**src/rtl/fetch_unit_pkg.sv**
```systemverilog
// Shared fetch-stage constants, F/D register payload type and fetch fault check.
package fetch_unit_pkg;

  localparam logic [31:0] RESET_VEC   = 32'h0000_3000;
  localparam logic [31:0] HANDLER_VEC = 32'h0000_4180;
  localparam logic [31:0] IM_LO       = 32'h0000_3000;
  localparam logic [31:0] IM_HI       = 32'h0000_6FFC;

  localparam logic [4:0]  EXC_NONE    = 5'd0;
  localparam logic [4:0]  EXC_ADEL    = 5'd4;

  typedef struct packed {
    logic [31:0] pc;
    logic [31:0] instr;
    logic [4:0]  exc_code;
    logic        bd;
  } fd_t;

  // AdEL on fetch: misaligned or outside the instruction memory window.
  function automatic logic fetch_fault(input logic [31:0] pc);
    return (pc[1:0] != 2'b00) || (pc < IM_LO) || (pc > IM_HI);
  endfunction

endpackage

```
**src/rtl/fetch_unit_if.sv**
```systemverilog
// Fetch-stage bus: pipeline control in, IM data in, F-stage PC and F/D register out.
interface fetch_unit_if;
  logic [31:0] npc;
  logic        stall;
  logic        IntReq;
  logic        D_eret;
  logic        D_is_branch;
  logic [31:0] IM_instr;
  logic [31:0] PC;
  logic [31:0] D_PC;
  logic [31:0] D_instr;
  logic [4:0]  D_ExcCode;
  logic        D_BD;

  modport slave (
    input  npc, stall, IntReq, D_eret, D_is_branch, IM_instr,
    output PC, D_PC, D_instr, D_ExcCode, D_BD
  );

  modport master (
    output npc, stall, IntReq, D_eret, D_is_branch, IM_instr,
    input  PC, D_PC, D_instr, D_ExcCode, D_BD
  );
endinterface

```
**src/rtl/fetch_unit_fd_reg.sv**
```systemverilog
// F/D pipeline register: flush on reset/interrupt, hold on stall, squash on eret.
module fd_reg
  import fetch_unit_pkg::*;
(
  input  logic clk,
  input  logic reset,
  input  logic int_req,
  input  logic stall,
  input  logic eret,
  input  fd_t  f_s,
  output fd_t  d_r
);

  // F/D capture; eret has no delay slot, so its successor is squashed but keeps its PC.
  always_ff @(posedge clk) begin
    if (!reset) begin
      d_r <= '{pc: RESET_VEC, instr: 32'h0000_0000, exc_code: EXC_NONE, bd: 1'b0};
    end else if (int_req) begin
      d_r <= '{pc: HANDLER_VEC, instr: 32'h0000_0000, exc_code: EXC_NONE, bd: 1'b0};
    end else if (stall) begin
      d_r <= d_r;
    end else if (eret) begin
      d_r <= '{pc: f_s.pc, instr: 32'h0000_0000, exc_code: EXC_NONE, bd: 1'b0};
    end else begin
      d_r <= f_s;
    end
  end

endmodule

```
**src/rtl/fetch_unit.sv**
```systemverilog
// Fetch stage: PC register, fetch address fault check and the F/D register.
module fetch_unit
  import fetch_unit_pkg::*;
(
  input  logic         clk,
  input  logic         reset,
  fetch_unit_if.slave  bus
);

  logic [31:0] pc_r;
  logic        fault_s;
  fd_t         f_s;
  fd_t         d_s;

  // PC update: interrupt redirect wins over a stall.
  always_ff @(posedge clk) begin
    if (!reset) begin
      pc_r <= RESET_VEC;
    end else if (bus.IntReq) begin
      pc_r <= HANDLER_VEC;
    end else if (bus.stall) begin
      pc_r <= pc_r;
    end else begin
      pc_r <= bus.npc;
    end
  end

  // Faulting fetches carry a nop and the AdEL code down the pipe.
  always_comb begin
    fault_s  = fetch_fault(pc_r);
    f_s.pc   = pc_r;
    f_s.bd   = bus.D_is_branch;
    if (fault_s) begin
      f_s.instr    = 32'h0000_0000;
      f_s.exc_code = EXC_ADEL;
    end else begin
      f_s.instr    = bus.IM_instr;
      f_s.exc_code = EXC_NONE;
    end
  end

  fd_reg u_fd_reg (
    .clk     (clk),
    .reset   (reset),
    .int_req (bus.IntReq),
    .stall   (bus.stall),
    .eret    (bus.D_eret),
    .f_s     (f_s),
    .d_r     (d_s)
  );

  assign bus.PC        = pc_r;
  assign bus.D_PC      = d_s.pc;
  assign bus.D_instr   = d_s.instr;
  assign bus.D_ExcCode = d_s.exc_code;
  assign bus.D_BD      = d_s.bd;

endmodule

```
**src/flat_wrapper.sv**
```systemverilog
// flat-port wrapper written by rule: the top's interface ports become plain ports
module fetch_unit_flat import fetch_unit_pkg::*;
  (clk, reset, bus_npc, bus_stall, bus_IntReq, bus_D_eret, bus_D_is_branch, bus_IM_instr, bus_PC, bus_D_PC, bus_D_instr, bus_D_ExcCode, bus_D_BD);
  fetch_unit_if bus_i ();
  input  logic clk;
  input  logic reset;
  input wire logic [$bits(bus_i.npc)-1:0] bus_npc;
  input wire logic [$bits(bus_i.stall)-1:0] bus_stall;
  input wire logic [$bits(bus_i.IntReq)-1:0] bus_IntReq;
  input wire logic [$bits(bus_i.D_eret)-1:0] bus_D_eret;
  input wire logic [$bits(bus_i.D_is_branch)-1:0] bus_D_is_branch;
  input wire logic [$bits(bus_i.IM_instr)-1:0] bus_IM_instr;
  output wire logic [$bits(bus_i.PC)-1:0] bus_PC;
  output wire logic [$bits(bus_i.D_PC)-1:0] bus_D_PC;
  output wire logic [$bits(bus_i.D_instr)-1:0] bus_D_instr;
  output wire logic [$bits(bus_i.D_ExcCode)-1:0] bus_D_ExcCode;
  output wire logic [$bits(bus_i.D_BD)-1:0] bus_D_BD;
  assign bus_i.npc = bus_npc;
  assign bus_i.stall = bus_stall;
  assign bus_i.IntReq = bus_IntReq;
  assign bus_i.D_eret = bus_D_eret;
  assign bus_i.D_is_branch = bus_D_is_branch;
  assign bus_i.IM_instr = bus_IM_instr;
  assign bus_PC = bus_i.PC;
  assign bus_D_PC = bus_i.D_PC;
  assign bus_D_instr = bus_i.D_instr;
  assign bus_D_ExcCode = bus_i.D_ExcCode;
  assign bus_D_BD = bus_i.D_BD;
  fetch_unit u_core (.clk(clk), .reset(reset), .bus(bus_i));
endmodule
```
**config.mk**
```make
export PLATFORM = ihp-sg13g2
export DESIGN_NAME = fetch_unit_flat
export DESIGN_NICKNAME = d
export VERILOG_FILES = /design/src/rtl/fetch_unit_pkg.sv /design/src/rtl/fetch_unit_if.sv /design/src/rtl/fetch_unit_fd_reg.sv /design/src/rtl/fetch_unit.sv /design/src/flat_wrapper.sv
export SDC_FILE = /design/constraint.sdc
export NUM_CORES = 1
export LEC_CHECK = 0
export BUFFER_PORTS_ARGS = -buffer_cell sg13g2_buf_4
export CAP_MARGIN = 20
export CORE_MARGIN = 18
export CORE_UTILIZATION = 45
export CTS_CLUSTER_SIZE = 4
export DETAILED_ROUTE_END_ITERATION = 6
export GPL_ROUTABILITY_DRIVEN = 0
export PLACE_DENSITY = 0.71
export SLEW_MARGIN = 20
export SYNTH_ARGS = -nofsm -noshare
export SYNTH_HDL_FRONTEND = slang
export SYNTH_HIERARCHICAL = 1
export SYNTH_SLANG_ARGS = --single-unit
```
**constraint.sdc**
```tcl
create_clock -name clk -period 1.38 [get_ports clk]
set_input_delay 0.345 -clock clk [delete_from_list [all_inputs] [get_ports clk]]
set_output_delay 0.345 -clock clk [all_outputs]
set_load 0.01 [all_outputs]
```
==> run summary <==
Arrival time worst endpoint: 1.42 ns
Top cells by count, synth: 102 x dfrbpq_1, 55 x nand2_1, 55 x nand2b_1
Initial DRT Pass Iterations: 4
Placed cells: 769
Gr usage total: 0.0847
CP Data Required Time: 1.56 ns
Sequential area share after synthesis: 0.535
Antenna violations before repair: 0
Row cnt: 37
Crit Reg-Reg Endpoint: u_core/u_fd_reg/d_r[18]
Gr ovfl total: 0
Failing checks: fanout limit
Number of global-route vias before repair: 4449
DR DRC count: 0
WL final: 20200 µm
CTS Buf Count: 17
Yosys cell types: 27
Max clock buf depth: 2
P_leak: 0.546 µW
Skew-Pair Late Insertion Delay: 0.31 ns
Crit path max fanout: 7
Largest area contributor in the synthesized netlist: dfrbpq_1
Synth Flop Type: dfrbpq_1
Initial Utilization: 0.465
Final Critical Period: 1.25 ns
Slew Limit Headroom: 0.898
Most frequent cell after synthesis: dfrbpq_1
Mapped cell area: 9340 µm²
Maximum VDD drop: 0.00638 V
CTS Hold Bufs: 0
CTS clk-pin slew, worst paths: 0.03 ns
Core area: 20100 µm²
Sink Count: 102
Max-cap violation count: 0
Die Height: 180 µm
Die area: 32400 µm²
R2R cell count: 7
Hold wc startpoint: bus_npc[16]
Placed cell area: 12100 µm²
Antenna diodes: 0
HPWL after DPL: 16600 µm
Worst hold endpoint: u_core/bus.PC[16]
Total Power: 7360 µW
RSZ-0062 raised after global routing: no
Endpoints failing setup: 0
Layout net count: 859
Final worst slack: 0.134 ns
Top cells by area, synth: dfrbpq_1 53%, nand2b_1 5.3%, and4_1 5.0%, a22oi_1 4.4%, nand2_1 4.3%
Dpl ws: -0.00605 ns
R2r setup slk: 0.13 ns
Synthesized flop and latch total: 102
Hold path cells: 3
CTS tree: done
Core Util, Final: 0.645
I/O pin count: 172
Port bufs: 171
Critical path class: register to register
Power per Cell Area: 568 nW/µm²
Startpoint Class: register
Share of cells above drive strength 1: 0.334
Via count: 4144
Final worst-path cycle share: 0.903
Chip width: 180 µm
Yosys warns: 5
Wire per inst: 25.4 µm
Hold WC Path Type: primary input to register
Synthesized area per cell: 18.9 µm²
Worst r2r src: u_core/bus.PC[23]
Via/cell ratio: 5.20
Filler Cells Inserted: 998
Synth Instances: 495
Worst setup EP type: register
Well Taps: 0
CTS root buffer: buf_8
Clock skew: 0.0177 ns
Worst Tran Pin Value: 0.255 ns
Hold Vio Cnt, Final: 0
Post-DRT Antenna Nets: 0
Max Fclk: 0.803 GHz
Finished Layout Cells: 797
Design area: 13000 µm²
Wire length of the first global-routing pass: 31300 µm
Final slew viol count: 0
Share of the synthesized area in the top cell type: 0.535
P&R area growth vs syn: 38.6%
Status: finished with violations
Largest net degree at the start of global routing: 17
Htree depth: 4
Max-fanout violation count: 1
Initial DRC Count: 200
## worst max path at each step
stage / startpoint / endpoint / slack (ns) / depth (start not counted)
floorplan: u_core/bus.PC[22] / u_core/u_fd_reg/d_r[36] / 0.31 / 8
global placement: u_core/bus.PC[23] / u_core/u_fd_reg/d_r[13] / 0.1 / 6
detailed placement: u_core/bus.PC[23] / u_core/u_fd_reg/d_r[7] / -0.006 / 7
CTS: u_core/bus.PC[23] / u_core/u_fd_reg/d_r[7] / 0.004 / 7
global route: u_core/bus.PC[23] / u_core/u_fd_reg/d_r[7] / 0.02 / 7
finish: u_core/bus.PC[23] / u_core/u_fd_reg/d_r[18] / 0.13 / 7
## worst max-delay path, stage by stage (launching register included)
cell and delay [ns]:
dfrbpq_1 0.22, nor4_2 0.17, and3_2 0.19, buf_2 0.12, buf_2 0.12, and4_1 0.16
a22oi_1 0.07, nor2_2 0.06
## where the power goes
| group | switching (µW) | internal (µW) | total [µW] |
|---|---|---|---|
| registers | 32.5 | 4070 | 4100 |
| logic | 310 | 318 | 628 |
| clock network | 872 | 1760 | 2630 |
| total | 1210 | 6140 | 7360 |
## cell type report
class                      count  area [µm²]  share of cell area
clock inverter                10        54.4             0.00420
multi-input combinational    308        3210               0.248
clock buffer                  17         749              0.0579
inverter                       7        38.1             0.00294
tie                          106         769              0.0594
sequential                   102        5000               0.386
timing repair buffer         247        3130               0.242
## metrics by stage
| step | hold slack, ns | setup TNS (ns) |
|---|---|---|
| 6_report | 0.222 | 0 |
| 5_1_grt | 0.172 | 0 |
| 4_1_cts | 0.211 | 0 |
| 3_5_place_dp | 0.297 | -0.00605 |
| 3_3_place_gp | 0.291 | 0 |
| 2_1_floorplan | 0.287 | 0 |
## logic make-up after synthesis
group                  count (synthesis)  share of synthesized area
AO/OA/AOI/OAI                        106                      0.122
AND/OR/NAND/NOR                      195                      0.208
flip-flops                           102                      0.535
multiplexers                           6                     0.0117
XOR/XNOR                               1                    0.00155
buffers and inverters                 82                      0.119
other                                  3                    0.00233
## layer usage
metal   global-route usage  wire [µm]  share of wire  up-vias
Metal4             0.00192        296          0.015        0
Metal1                   -          -              -     2232
Metal2               0.217      11400           0.56     1866
Metal5                   0          0              0        -
Metal3               0.130       8560           0.42       46
## cell usage in the layout, fill, tap and decap left out, drive strengths merged
master | netlist | layout
tiehi | 2 | 102
dfrbpq | 102 | 102
mux2 | 6 | 6
and4 | 32 | 32
inv | 7 | 17
nand2 | 55 | 55
tielo | 1 | 4
o21ai | 10 | 10
nand3 | 1 | 1
xnor2 | 1 | 1
buf | 75 | 264
and3 | 1 | 1
nor3 | 1 | 1
nand2b | 56 | 56
and2 | 1 | 1
nor2 | 39 | 39
nor2b | 5 | 5
a22oi | 38 | 38
a21oi | 58 | 58
nor4 | 4 | 4
## flip-flops by register name, summed over array words and instances (netlist names)
signal and count:
u_core/u_fd_reg/d_r 70, u_core/bus.PC 32
## timing repair
| item | CTS | global route |
|---|---|---|
| endpoints found under the setup margin | 3 | 9 |
| hold endpoints to repair | 0 | 0 |
| resized for setup | 1 | 4 |
| setup buffers | 0 | 2 |
| gates cloned | 0 | 0 |
| pin swaps | 0 | 1 |
Note: power is estimated with default switching activity, not from simulation.
